--- config.mk ---
export PLATFORM = ihp-sg13g2
export DESIGN_NAME = irq_ctrl_flat
export DESIGN_NICKNAME = d
export VERILOG_FILES = /design/src/rtl/irq_ctrl_if.sv /design/src/rtl/irq_ctrl.sv /design/src/flat_wrapper.sv
export SDC_FILE = /design/constraint.sdc
export NUM_CORES = 1
export LEC_CHECK = 0
export BUFFER_PORTS_ARGS = -buffer_cell sg13g2_buf_2
export CAP_MARGIN = 10
export CORE_MARGIN = 30
export CORE_UTILIZATION = 47
export CTS_CLUSTER_DIAMETER = 200
export DETAILED_ROUTE_END_ITERATION = 6
export PLACE_DENSITY_LB_ADDON = 0.1
export SYNTH_ARGS = -nofsm -noshare
export SYNTH_HDL_FRONTEND = slang
export SYNTH_SLANG_ARGS = --single-unit
--- constraint.sdc ---
create_clock -name clk -period 1 [get_ports clk]
set_clock_uncertainty 0.05 [all_clocks]
set_input_delay 0.05 -clock clk [delete_from_list [all_inputs] [get_ports clk]]
set_output_delay 0.05 -clock clk [all_outputs]
set_load 0.01 [all_outputs]
--- src/rtl/irq_ctrl_if.sv ---
// CPU-facing interrupt handshake: request/ID/in-service from the controller,
// acknowledge and end-of-interrupt back from the CPU.
interface irq_ctrl_if #(
    parameter int NUM_SRC = 8
);
    // Width of the source ID; always derived from the source count.
    localparam int ID_W = $clog2(NUM_SRC);

    logic            irq_req;     // request pending for the CPU
    logic [ID_W-1:0] irq_id;      // source being requested or serviced
    logic            in_service;  // handler currently running
    logic            irq_ack;     // CPU accepts the current request
    logic            irq_eoi;     // CPU finished the handler

    // Controller side.
    modport master (
        output irq_req,
        output irq_id,
        output in_service,
        input  irq_ack,
        input  irq_eoi
    );

    // CPU side.
    modport slave (
        input  irq_req,
        input  irq_id,
        input  in_service,
        output irq_ack,
        output irq_eoi
    );
endinterface : irq_ctrl_if

--- src/rtl/irq_ctrl.sv ---
// Fixed-priority interrupt controller.
// Captures rising edges of level interrupt lines into a pending register,
// qualifies them with a per-source enable mask and offers one request at a
// time to the CPU through a request / ack / end-of-interrupt handshake.
// Source 0 has the highest priority. All outputs come straight from flops.
module irq_ctrl #(
    parameter int NUM_SRC = 8
) (
    input  logic               clk,
    input  logic               rst,
    input  logic [NUM_SRC-1:0] irq_src,
    input  logic [NUM_SRC-1:0] irq_mask_en,
    input  logic [NUM_SRC-1:0] sw_clear,
    output logic [NUM_SRC-1:0] pending,
    irq_ctrl_if.master         cpu
);

    localparam int ID_W = $clog2(NUM_SRC);

    // Reject source counts outside the supported range at elaboration.
    if (NUM_SRC < 2 || NUM_SRC > 32) begin : g_bad_num_src
        $error("irq_ctrl: NUM_SRC must be in the range 2..32");
    end

    typedef enum logic [1:0] {
        IDLE    = 2'd0,
        REQ     = 2'd1,
        SERVICE = 2'd2
    } state_e;

    // ------------------------------------------------------------------
    // State
    // ------------------------------------------------------------------
    state_e             state_q,      state_d;
    logic [NUM_SRC-1:0] src_q,        src_d;       // previous irq_src sample
    logic [NUM_SRC-1:0] mask_q,       mask_d;      // registered enable mask
    logic [NUM_SRC-1:0] pending_q,    pending_d;
    logic [ID_W-1:0]    irq_id_q,     irq_id_d;
    logic               irq_req_q,    irq_req_d;
    logic               in_service_q, in_service_d;

    // ------------------------------------------------------------------
    // Combinational helpers
    // ------------------------------------------------------------------
    logic [NUM_SRC-1:0] rise;        // new rising edges this cycle
    logic [NUM_SRC-1:0] ack_clr;     // one-hot clear from an accepted request
    logic [NUM_SRC-1:0] eligible;    // pending and enabled
    logic               any_eligible;
    logic               cur_eligible; // the latched source is still eligible
    logic               ack_now;     // ack accepted in this cycle
    logic [ID_W-1:0]    winner;      // lowest eligible index

    // Lowest set index wins; scanning downward lets lower indices overwrite.
    function automatic logic [ID_W-1:0] lowest_index(input logic [NUM_SRC-1:0] vec);
        logic [ID_W-1:0] idx;
        idx = '0;
        for (int i = NUM_SRC - 1; i >= 0; i--) begin
            if (vec[i]) begin
                idx = ID_W'(i);
            end
        end
        return idx;
    endfunction

    // Edge detection, eligibility and the winning source for this cycle.
    always_comb begin
        rise         = irq_src & ~src_q;
        // The mask is registered so that masking and sw_clear both take
        // effect on the request one edge after they are sampled.
        eligible     = pending_q & mask_q;
        any_eligible = |eligible;
        winner       = lowest_index(eligible);
        cur_eligible = eligible[irq_id_q];
        ack_now      = (state_q == REQ) && cpu.irq_ack;
    end

    // Pending register update: rise wins over any clear in the same cycle.
    always_comb begin
        // NOTE: every always_comb output gets a default first so no path leaves it unassigned and a latch is inferred.
        ack_clr = '0;
        if (ack_now) begin
            ack_clr[irq_id_q] = 1'b1;
        end
        src_d     = irq_src;
        mask_d    = irq_mask_en;
        pending_d = (pending_q & ~(sw_clear | ack_clr)) | rise;
    end

    // Next-state and next-output logic of the request/service FSM.
    always_comb begin
        state_d      = state_q;
        irq_id_d     = irq_id_q;
        irq_req_d    = irq_req_q;
        in_service_d = in_service_q;

        unique case (state_q)
            IDLE: begin
                irq_req_d    = 1'b0;
                in_service_d = 1'b0;
                if (any_eligible) begin
                    // Latch the winner now; it is held until the next IDLE.
                    irq_id_d  = winner;
                    irq_req_d = 1'b1;
                    state_d   = REQ;
                end
            end

            REQ: begin
                // No preemption: irq_id stays put while the request is up.
                if (cpu.irq_ack) begin
                    // Ack beats a simultaneous withdraw.
                    irq_req_d    = 1'b0;
                    in_service_d = 1'b1;
                    state_d      = SERVICE;
                end else if (!cur_eligible) begin
                    // Source was masked or cleared: withdraw the request.
                    irq_req_d = 1'b0;
                    state_d   = IDLE;
                end
            end

            SERVICE: begin
                // Pending keeps accumulating; nothing is offered until IDLE.
                irq_req_d = 1'b0;
                if (cpu.irq_eoi) begin
                    in_service_d = 1'b0;
                    state_d      = IDLE;
                end
            end

            default: begin
                irq_req_d    = 1'b0;
                in_service_d = 1'b0;
                state_d      = IDLE;
            end
        endcase
    end

    // All state, with synchronous reset that also discards pending captures.
    always_ff @(posedge clk) begin
        // NOTE: nonblocking assignments so every flop sees pre-edge values regardless of statement order.
        if (rst) begin
            state_q      <= IDLE;
            src_q        <= '0;
            mask_q       <= '0;
            pending_q    <= '0;
            irq_id_q     <= '0;
            irq_req_q    <= 1'b0;
            in_service_q <= 1'b0;
        end else begin
            state_q      <= state_d;
            src_q        <= src_d;
            mask_q       <= mask_d;
            pending_q    <= pending_d;
            irq_id_q     <= irq_id_d;
            irq_req_q    <= irq_req_d;
            in_service_q <= in_service_d;
        end
    end

    // Registered outputs only.
    assign pending        = pending_q;
    assign cpu.irq_req    = irq_req_q;
    assign cpu.irq_id     = irq_id_q;
    assign cpu.in_service = in_service_q;

    // ------------------------------------------------------------------
    // Protocol properties
    // ------------------------------------------------------------------
    // Request and service phases are mutually exclusive.
    a_req_xor_service : assert property (
        @(posedge clk) disable iff (rst) !(irq_req_q && in_service_q));

    // The offered ID never changes while the request stays up.
    a_id_stable_in_req : assert property (
        @(posedge clk) disable iff (rst)
        (state_q == REQ && state_d == REQ) |=> $stable(irq_id_q));

    // The request output tracks the REQ state exactly.
    a_req_matches_state : assert property (
        @(posedge clk) disable iff (rst) irq_req_q == (state_q == REQ));

    // The service output tracks the SERVICE state exactly.
    a_service_matches_state : assert property (
        @(posedge clk) disable iff (rst) in_service_q == (state_q == SERVICE));

    // Any offered ID refers to an existing source.
    a_id_in_range : assert property (
        @(posedge clk) disable iff (rst) irq_req_q |-> (int'(irq_id_q) < NUM_SRC));

endmodule : irq_ctrl

--- src/flat_wrapper.sv ---
// flat-port wrapper written by rule: the top's interface ports become plain ports
module irq_ctrl_flat 
#(
    parameter int NUM_SRC = 8
)
  (clk, rst, irq_src, irq_mask_en, sw_clear, pending, cpu_irq_req, cpu_irq_id, cpu_in_service, cpu_irq_ack, cpu_irq_eoi);
  irq_ctrl_if #(.NUM_SRC(NUM_SRC)) cpu_i ();
  input  logic clk;
  input  logic rst;
  input  logic [NUM_SRC-1:0] irq_src;
  input  logic [NUM_SRC-1:0] irq_mask_en;
  input  logic [NUM_SRC-1:0] sw_clear;
  output logic [NUM_SRC-1:0] pending;
  output wire logic [$bits(cpu_i.irq_req)-1:0] cpu_irq_req;
  output wire logic [$bits(cpu_i.irq_id)-1:0] cpu_irq_id;
  output wire logic [$bits(cpu_i.in_service)-1:0] cpu_in_service;
  input wire logic [$bits(cpu_i.irq_ack)-1:0] cpu_irq_ack;
  input wire logic [$bits(cpu_i.irq_eoi)-1:0] cpu_irq_eoi;
  assign cpu_irq_req = cpu_i.irq_req;
  assign cpu_irq_id = cpu_i.irq_id;
  assign cpu_in_service = cpu_i.in_service;
  assign cpu_i.irq_ack = cpu_irq_ack;
  assign cpu_i.irq_eoi = cpu_irq_eoi;
  irq_ctrl #(.NUM_SRC(NUM_SRC)) u_core (.clk(clk), .rst(rst), .irq_src(irq_src), .irq_mask_en(irq_mask_en), .sw_clear(sw_clear), .pending(pending), .cpu(cpu_i));
endmodule
==> results.ini, run 1 <==
[status]
status = complete, but fails checks
violations = negative setup slack

[worst_setup_path]
slowest_delay_ns = 0.25
crit_path_end_kind = register
cp_cell_sequence = mux4_1, mux2_1, nor4_2, a21o_1
cp.arrival_ns = 1.07
reg2reg_from = u_core.cpu.irq_id[0]
cp.required_ns = 1.06
rr_worst_depth = 4
reg2reg_to = u_core.cpu.irq_req
start_kind = register
cp_num_buf_inv = 0
crit_path_max_fanout = 4
slowest_stage = mux4_1
reg2reg_slack_ns = -0.01
cp_top_family = multiplexers
path_class = register to register

[hold_path]
whs_path_depth = 3
worstHoldStart = cpu_irq_ack
hold_path_class = primary input to register
hold_end = u_core.state_q[1]

[drt]
dr.pass1.iters = 4
drt_iter0_drc = 75
vias = 1389
viasPerCell = 4.91
drc = 0
routed_wl_um = 6120
metal3_length_um = 2550
wl_metal4_um = 158
final_antenna_net_count = 0
wl_per_cell_um = 21.6
wl_metal2_um = 3410

[logic_synthesis]
netlist_area_sq_um = 2620
synth_top_area_frac = 0.581
synth_ff_type = dfrbpq_1
synth-seq-area-share = 0.581
avgSynthCellArea_sq_um = 17.8
synthTopCellsByArea = dfrbpq_1, nor2b_1, nand2_1
synth_warnings = 1
yosysUniqueCellTypes = 24
netlist_instances = 147
yosysTopAreaCell = dfrbpq_1
ys_ff_latch = 31

[finish]
diodes = 0
area_delta_synth_final_pct = 54.7
layout.nets = 306
multi_input_area_sq_um = 1010
layout_common_cells = buf_2, tiehi, buf_1
final_util = 0.762
final_common_cell = buf_2
fill_cells = 246
final_area_sq_um = 4050
fin_cells = 283
seq_area_sq_um = 1530
drive_gt1_frac = 0.254

[floorplanning]
core-area_sq_um = 5310
chipWidth_um = 135
die_h_um = 135
std_cell_rows = 19
io_pins = 41
start_util = 0.493
tap_cells = 0
die_area_sq_um = 18100

[global_routing]
grt_pass1_vias = 1421
antenna_found_initial = 0
track_usage = 0.0480
grt_max_degree = 9
grt_pass1_wl_um = 9350
gr-total-overflow = 0

[sta]
max_slew.worst_pin.slew_ns = 0.155
fanout_violations = 0
fin_ws_ns = -0.00968
fin_crit_ns = 1.01
rsz0062_at_grt = yes
hold_violations = 0
hold_slack_ns = 0.00959
finalCritPeriodShare = 1.01
tns_ns = -0.0183
slew_viol_final = 0
max-slew-margin-rel = 0.938
setup_viol = 2
max_freq_mhz = 990

[power]
leakage_nw = 106
total_power_mw = 2.88
p_per_area_nw_per_um2 = 710
peakVddDrop_v = 0.00448

[place]
place_inst = 241
pre_cts_slack_ns = -0.0623
placed_area_sq_um = 3370
portBuffers = 40
hpwl_um = 4820
place_congestion = 0.503

[clock_network]
cts.path.max_buffers = 2
cts_tree = done
htreeDepth = 3
clkTransAtPathRegs_ns = 0.04
cts-root-buf = buf_4
clk_latency_ns = 0.22
cts_buffers = 9
cts_num_sinks = 31

[run]
maxCapViolCount = 0

[cell type report]
class / count / share of cell area
tie cells: 31 / 0.0556
multi-input cells: 102 / 0.251
repair buffers: 95 / 0.260
flip-flops and latches: 31 / 0.379
inverters: 8 / 0.0108
clock inverters: 1 / 0.00134
clock buffers: 15 / 0.0430
[Yosys cell counts (2+ instances only)]
library cell  instances
nand3_1               3
nand2b_1             12
nor2_1                5
o21ai_1              11
buf_1                 4
and2_1                2
inv_1                 8
or2_2                 2
dfrbpq_1             31
nand2_1              18
a22oi_1               7
nor3_1               10
a21oi_1               6
nor2b_1              17
mux4_1                2
[per-layer routing]
metal	part of all wire	global-route usage	vias to the layer above
Metal3	0.42	0.0732	29
Metal5	0	0	-
Metal1	-	-	757
Metal2	0.56	0.125	603
Metal4	0.026	0	0
[state kept, by name, summed over array words and instances, names as in the netlist]
register / cells
u_core.src_q: 8
u_core.cpu.irq_id: 3
u_core.cpu.irq_req: 1
u_core.mask_q: 8
u_core.pending: 8
u_core.cpu.in_service: 1
u_core.state_q: 2
[worst register-to-register path: cells and delay by family, from the launching register on]
| family | cells | stage delay [ns] |
|---|---|---|
| flops | 1 | 0.23 |
| compound gates | 1 | 0.13 |
| simple gates | 1 | 0.11 |
| mux | 2 | 0.38 |
[power by group]
group	switching [mW]	internal, mW
Combinational	0.152	0.214
Clock	0.305	0.399
Sequential	0.0353	1.77
Total	0.492	2.38
[worst max path at each step]
stage                                     from            endpoint  slack [ns]  cells after the start
after floorplan           u_core.cpu.irq_id[0]  u_core.cpu.irq_req       -0.01                      5
after global placement       u_core.pending[2]   u_core.state_q[0]       -0.01                      5
after detailed placement     u_core.pending[2]   u_core.state_q[0]       -0.06                      5
after CTS                    u_core.pending[4]   u_core.state_q[0]       -0.01                      5
after global routing         u_core.pending[6]   u_core.state_q[0]       -0.03                      5
final                     u_core.cpu.irq_id[0]  u_core.cpu.irq_req       -0.01                      4
[cells by family after synthesis]
family | synth area share
mux | 0.0361
flops | 0.581
buf+inv | 0.0368
simple gates | 0.251
compound gates | 0.0928
other cells | 0.00277
[what timing repair did]
item                       in CTS  in global routing
resized for setup               2                 16
setup endpoints to repair       3                  4
hold endpoints to repair       24                  0
hold buffers                   25                  0
setup buffers                   0                  2
pin swaps                       3                 10
No activity file was read; power rests on OpenSTA's default activity.
==> inputs of run 2 (changes only) <==
--- a/config.mk
+++ b/config.mk
@@ -5,10 +5,11 @@
 export SDC_FILE = /design/constraint.sdc
 export NUM_CORES = 1
 export LEC_CHECK = 0
+export ABC_AREA = 1
 export BUFFER_PORTS_ARGS = -buffer_cell sg13g2_buf_2
 export CAP_MARGIN = 10
 export CORE_MARGIN = 30
-export CORE_UTILIZATION = 47
+export CORE_UTILIZATION = 48
 export CTS_CLUSTER_DIAMETER = 200
 export DETAILED_ROUTE_END_ITERATION = 6
 export PLACE_DENSITY_LB_ADDON = 0.1
==> results.ini, run 2 <==
[global_routing]
track_usage = 0.0471  ; was 0.0480
grt_max_degree = 9  ; unchanged
grt_pass1_wl_um = 9140  ; was 9350 um
gr-total-overflow = 0  ; unchanged
antenna_found_initial = 0  ; unchanged
grt_pass1_vias = 1426  ; was 1421

[sta]
max-slew-margin-rel = 0.940  ; was 0.938
setup_viol = 0  ; was 2
rsz0062_at_grt = yes  ; unchanged
slew_viol_final = 0  ; unchanged
max_freq_mhz = 1060  ; was 990 MHz
finalCritPeriodShare = 0.946  ; was 1.01
fanout_violations = 0  ; unchanged
hold_violations = 0  ; unchanged
fin_crit_ns = 0.946  ; was 1.01 ns
max_slew.worst_pin.slew_ns = 0.151  ; was 0.155 ns
tns_ns = 0  ; was -0.0183 ns

[power]
leakage_nw = 133  ; was 106 nW
p_per_area_nw_per_um2 = 687  ; was 710 nW/um^2
total_power_mw = 2.79  ; was 2.88 mW
peakVddDrop_v = 0.00634  ; was 0.00448 V

[worst_setup_path]
rr_worst_depth = 9  ; was 4
cp_cell_sequence = nand2_2, buf_1, nand2b_2, nand2_2, nor2_2, nand2_2, nand2_2, nand2_2, nor2b_2  ; was mux4_1, mux2_1, nor4_2, a21o_1
slowest_stage = dfrbpq_2  ; was mux4_1
crit_path_end_kind = register  ; unchanged
reg2reg_to = u_core.cpu.irq_req  ; unchanged
reg2reg_from = u_core.pending[0]  ; was u_core.cpu.irq_id[0]
reg2reg_slack_ns = 0.05  ; was -0.01 ns
crit_path_max_fanout = 3  ; was 4
cp.arrival_ns = 0.99  ; was 1.07 ns
cp.required_ns = 1.05  ; was 1.06 ns
cp_common_cell = nand2_2
start_kind = register  ; unchanged
path_class = register to register  ; unchanged
slowest_delay_ns = 0.20  ; was 0.25 ns

[drt]
drt_iter0_drc = 42  ; was 75
dr.pass1.iters = 4  ; unchanged
vias = 1315  ; was 1389
viasPerCell = 4.61  ; was 4.91
final_antenna_net_count = 0  ; unchanged
drc = 0  ; unchanged
routed_wl_um = 5880  ; was 6120 um
wl_per_cell_um = 20.6  ; was 21.6 um

[logic_synthesis]
synth-xor-area-share = 0  ; unchanged
muxShareOfSynthArea = 0  ; was 0.0361
yosysUniqueCellTypes = 21  ; was 24
synth_ff_type = dfrbpq_1  ; unchanged
synth_compound_area_frac = 0.0603  ; was 0.0928
yosys-top-cells-count = dfrbpq_1, nand2_1, nor2b_1  ; unchanged
netlist_area_sq_um = 2800  ; was 2620 sq um
yosysTopAreaCell = dfrbpq_1  ; unchanged
synthTopCellsByArea = dfrbpq_1, nand2_2, nor2b_1  ; was dfrbpq_1, nor2b_1, nand2_1
synth-simple-area-share = 0.334  ; was 0.251
netlist_instances = 169  ; was 147
yosysMostFrequentCell = dfrbpq_1  ; unchanged
synth_warnings = 1  ; unchanged
synth-seq-area-share = 0.543  ; was 0.581
synth_top_area_frac = 0.543  ; was 0.581
synth_comb_area_leader = simple AND/OR/NAND/NOR gates  ; unchanged
avgSynthCellArea_sq_um = 16.6  ; was 17.8 sq um
ys_ff_latch = 31  ; unchanged

[finish]
diodes = 0  ; unchanged
area_delta_synth_final_pct = 45.1  ; was 54.7%
fin_cells = 285  ; was 283
drive_gt1_frac = 0.340  ; was 0.254
layout.nets = 314  ; was 306
final_common_cell = buf_2  ; unchanged
layout_common_cells = buf_2, tiehi, dlygate4sd3_1  ; was buf_2, tiehi, buf_1

[clock_network]
cts_num_sinks = 31  ; unchanged
cts.path.max_buffers = 2  ; unchanged
cts-root-buf = buf_4  ; unchanged
clk_latency_ns = 0.22  ; about the same
cts_tree = done  ; unchanged
htreeDepth = 3  ; unchanged
clkTransAtPathRegs_ns = 0.04  ; about the same
cts_buffers = 9  ; unchanged

[floorplanning]
std_cell_rows = 20  ; was 19
die_h_um = 136  ; was 135 um
core-area_sq_um = 5730  ; was 5310 sq um
start_util = 0.488  ; was 0.493
die_area_sq_um = 18600  ; was 18100 sq um
io_pins = 41  ; unchanged
chipWidth_um = 136  ; was 135 um
tap_cells = 0  ; unchanged

[run]
maxCapViolCount = 0  ; unchanged

[hold_path]
hold_end = u_core.state_q[0]  ; was u_core.state_q[1]
worstHoldStart = cpu_irq_ack  ; unchanged
whs_path_depth = 4  ; was 3
hold_path_class = primary input to register  ; unchanged

[status]
status = completed  ; was complete, but fails checks

[place]
portBuffers = 40  ; unchanged
hpwl_um = 4550  ; was 4820 um
place_congestion = 0.507  ; was 0.503
place_inst = 243  ; was 241

run 2: changes by cell type after synthesis, sizes merged, moves of 7 or more:
cell / before / now
nor3: 10 / 2
nor2: 5 / 12
nand2: 18 / 36
inv: 8 / 16
a21oi: 6 / 13
nand3b: 1 / 10
o21ai: 11 / 4
a22oi: 7 / 0
run 2: worst max-delay path by stage:
stage | from | end | slack (ns)
4_1_cts | u_core.cpu.irq_id[1] | u_core.cpu.irq_req | 0.04
6_report | u_core.pending[0] | u_core.cpu.irq_req | 0.05
3_3_place_gp | u_core.cpu.irq_id[2] | u_core.cpu.irq_req | 0.02
3_5_place_dp | u_core.cpu.irq_id[1] | u_core.cpu.irq_req | -0.007
5_1_grt | u_core.pending[0] | u_core.cpu.irq_req | -0.01
2_1_floorplan | u_core.cpu.irq_id[1] | u_core.cpu.irq_req | 0.07
run 2: timing repair:
action | in CTS | in global routing
gates resized for setup | 3 | 15
hold buffers | 28 | 0
pin swaps | 0 | 3
setup buffers | 0 | 4
hold endpoints to repair | 26 | 0
endpoints found under the setup margin | 1 | 5
run 2: critical path: cells and delay by family (launching register included):
family / cells / cell delay [ns]
buffers and inverters: 1 / 0.10
flip-flops: 1 / 0.20
AND/OR/NAND/NOR: 8 / 0.48
run 2: metrics by stage:
step / hold slack [ns] / worst slack [ns] / instance area (sq um) / utilization
3_3_place_gp: 0.153 / 0.0229 / 3390 / 0.591
2_1_floorplan: 0.0901 / 0.0681 / 3020 / -
4_1_cts: 0.00867 / 0.0424 / 3990 / 0.695
5_1_grt: 0.0117 / -0.0128 / 4060 / 0.708
6_report: 0.0237 / 0.0544 / 4060 / 0.708
3_5_place_dp: 0.155 / -0.00709 / 3390 / 0.591
run 2: where the power goes:
group / total [mW] / internal, mW / switching, mW
Sequential: 1.82 / 1.77 / 0.0447
Combinational: 0.358 / 0.201 / 0.157
Clock: 0.614 / 0.331 / 0.283
run 2: routing by layer:
layer   share of wire  wire length [um]  GRT usage
Metal5              0                 0          0
Metal4          0.034               199   0.000509
Metal3           0.38              2230     0.0668
Metal2           0.59              3450      0.129
run 2: kinds of logic (layout without fill, tap and decap cells):
group / Yosys count / count (layout)
buffers and inverters: 21 / 107
AND/OR/NAND/NOR: 98 / 98
AO/OA/AOI/OAI: 18 / 18
other: 1 / 31
flip-flops: 31 / 31
run 2: area by class of cell:
class                           count  area, sq um
Fill cell                         283         1670
Sequential cell                    31         1530
Multi-Input combinational cell    116         1140
Timing Repair Buffer               81          934
Tie cell                           31          225
Clock buffer                        9          131
Inverter                           16         94.3
Clock inverter                      1         5.44
==> inputs of run 3 (changes only) <==
--- a/config.mk
+++ b/config.mk
@@ -5,11 +5,10 @@
 export SDC_FILE = /design/constraint.sdc
 export NUM_CORES = 1
 export LEC_CHECK = 0
-export ABC_AREA = 1
 export BUFFER_PORTS_ARGS = -buffer_cell sg13g2_buf_2
 export CAP_MARGIN = 10
 export CORE_MARGIN = 30
-export CORE_UTILIZATION = 48
+export CORE_UTILIZATION = 56
 export CTS_CLUSTER_DIAMETER = 200
 export DETAILED_ROUTE_END_ITERATION = 6
 export PLACE_DENSITY_LB_ADDON = 0.1
==> constraint.sdc (replaced) <==
create_clock -name clk -period 1.1 [get_ports clk]
set_clock_uncertainty 0.05 [all_clocks]
set_input_delay 0.055 -clock clk [delete_from_list [all_inputs] [get_ports clk]]
set_output_delay 0.055 -clock clk [all_outputs]
set_load 0.01 [all_outputs]
==> results.ini, run 3 (synthesis results as in run 1) <==
[clock_network]
htreeDepth = 3  ; unchanged
cts.path.max_buffers = 2  ; unchanged
cts_num_sinks = 31  ; unchanged
cts_buffers = 9  ; unchanged
cts-root-buf = buf_2  ; was buf_4
cts_tree = done  ; unchanged
clkTransAtPathRegs_ns = 0.06  ; was 0.04 ns
postCtsSetupBuffers = 0  ; unchanged
clk_latency_ns = 0.24  ; was 0.22 ns

[floorplanning]
core-area_sq_um = 4600  ; was 5730 sq um
io_pins = 41  ; unchanged
tap_cells = 0  ; unchanged
die_area_sq_um = 16500  ; was 18600 sq um
die_h_um = 128  ; was 136 um
std_cell_rows = 18  ; was 20
start_util = 0.568  ; was 0.488
chipWidth_um = 128  ; was 136 um

[power]
seqPwrFrac = 0.696  ; was 0.651
power_switching_share = 0.177  ; was 0.174
p_clk_frac = 0.173  ; was 0.220
peakVddDrop_v = 0.00374  ; was 0.00634 V
leakage_nw = 78.9  ; was 133 nW
pwr-share-comb = 0.131  ; was 0.128
internal_power_mw = 1.94  ; was 2.30 mW
total_power_mw = 2.35  ; was 2.79 mW
p_switching_mw = 0.416  ; was 0.485 mW
p_per_area_nw_per_um2 = 617  ; was 687 nW/um^2

[hold_path]
hold_path_class = register to register  ; was primary input to register
whs_path_depth = 2  ; was 4
worstHoldStart = u_core.src_q[2]  ; was cpu_irq_ack

[sta]
max_freq_mhz = 959  ; was 1060 MHz
setup_viol = 0  ; unchanged
max_slew.worst_pin.slew_ns = 0.167  ; was 0.151 ns
fin_crit_ns = 1.04  ; was 0.946 ns
fanout_violations = 0  ; unchanged
finalCritPeriodShare = 0.948  ; was 0.946
hold_violations = 0  ; unchanged
slew_viol_final = 0  ; unchanged
fin_ws_ns = 0.0570  ; was 0.0544 ns
max-slew-margin-rel = 0.933  ; was 0.940

[worst_setup_path]
crit_path_max_fanout = 3  ; unchanged
crit_path_end_kind = register  ; unchanged
cp_cell_sequence = nand2_2, mux4_1, mux2_1, nor4_2, a21o_1  ; was nand2_2, buf_1, nand2b_2, nand2_2, nor2_2, nand2_2, nand2_2, nand2_2, nor2b_2
cp.required_ns = 1.17  ; was 1.05 ns
cp.arrival_ns = 1.12  ; was 0.99 ns
start_kind = register  ; unchanged
startpoint = u_core.pending[2]  ; was u_core.pending[0]
slowest_stage = dfrbpq_1  ; was dfrbpq_2
reg2reg_from = u_core.pending[2]  ; was u_core.pending[0]
slowest_delay_ns = 0.22  ; was 0.20 ns
rr_worst_depth = 5  ; was 9
path_class = register to register  ; unchanged

[finish]
final_area_sq_um = 3820  ; was 4060 sq um
area_delta_synth_final_pct = 45.8  ; was 45.1%
seq_area_sq_um = 1530  ; about the same
fill_cells = 174  ; was 283
final_util = 0.829  ; was 0.708
drive_gt1_frac = 0.226  ; was 0.340
multi_input_area_sq_um = 1010  ; was 1140 sq um
final_common_cell = buf_2  ; unchanged
layout_common_cells = buf_2, tiehi, dlygate4sd3_1  ; unchanged
diodes = 0  ; unchanged
layout.nets = 294  ; was 314

[drt]
final_antenna_net_count = 0  ; unchanged
vias = 1411  ; was 1315
wl_per_cell_um = 24.2  ; was 20.6 um
dr.pass1.iters = 4  ; unchanged
viasPerCell = 5.32  ; was 4.61
drt_iter0_drc = 126  ; was 42
routed_wl_um = 6400  ; was 5880 um
drc = 0  ; unchanged

[place]
place_congestion = 0.502  ; was 0.507
hpwl_um = 4930  ; was 4550 um
pre_cts_slack_ns = 0.0178  ; was -0.00709 ns
placed_area_sq_um = 3260  ; was 3390 sq um
portBuffers = 40  ; unchanged

[global_routing]
grt_pass1_wl_um = 9630  ; was 9140 um
grt_pass1_vias = 1378  ; was 1426
grt_max_degree = 9  ; unchanged
gr-total-overflow = 0  ; unchanged
use_metal2 = 0.157  ; was 0.129
antenna_found_initial = 0  ; unchanged
grtUsagemetal3 = 0.0732  ; was 0.0668
track_usage = 0.0557  ; was 0.0471
use_metal4 = 0.00257  ; was 0.000509
grt_busiest_layer = Metal2  ; unchanged

[run]
maxCapViolCount = 0  ; unchanged

[status]
status = completed  ; unchanged

-- run 3: power groups by stage --
stage | sequential (mW) | clock (mW) | combinational (mW)
global placement | 1.65 | 0 | 0.235
floorplan | 1.65 | 0 | 0.132
finish | 1.64 | 0.407 | 0.309
global route | 1.64 | 0.461 | 0.337
detailed placement | 1.65 | 0 | 0.243
CTS | 1.63 | 0.413 | 0.300
-- run 3: what timing repair did --
action,CTS,global route
hold endpoints to repair,25,1
hold buffers,26,1
endpoints found under the setup margin,0,2
gates resized for setup,0,8
-- run 3: layer usage --
metal	routed length, um	vias up
Metal4	501	2
Metal1	-	729
Metal2	3570	604
Metal3	2330	76
Metal5	6	-
-- run 3: final cells by class --
cell class                 instances  share of cell area
multi-input combinational        102               0.265
clock inverter                     1             0.00143
timing repair buffer              83               0.241
inverter                           8              0.0114
tie                               31              0.0590
clock buffer                       9              0.0214
sequential                        31               0.400
-- run 3: path summary, 6_finish.rpt --
check | endpoint | slack [ns]
max | u_core.cpu.irq_req | 0.06
max reg2reg | u_core.cpu.irq_req | 0.06
min | u_core.pending[2] | 0.24
min reg2reg | u_core.pending[2] | 0.24
-- run 3: worst max-delay path, delay by kind of cell (launching register included) --
family	cells	cell delay, ns
mux	2	0.34
simple gates	2	0.19
compound gates	1	0.13
flops	1	0.22
-- run 3: stage by stage --
stage                     instances  hold WS, ns   TNS, ns
after floorplan                 177       0.0951         0
after global placement          228        0.158         0
after detailed placement        228        0.159         0
after CTS                       264      0.00959         0
after global routing            265        0.267  -0.00124
final                           265        0.242         0
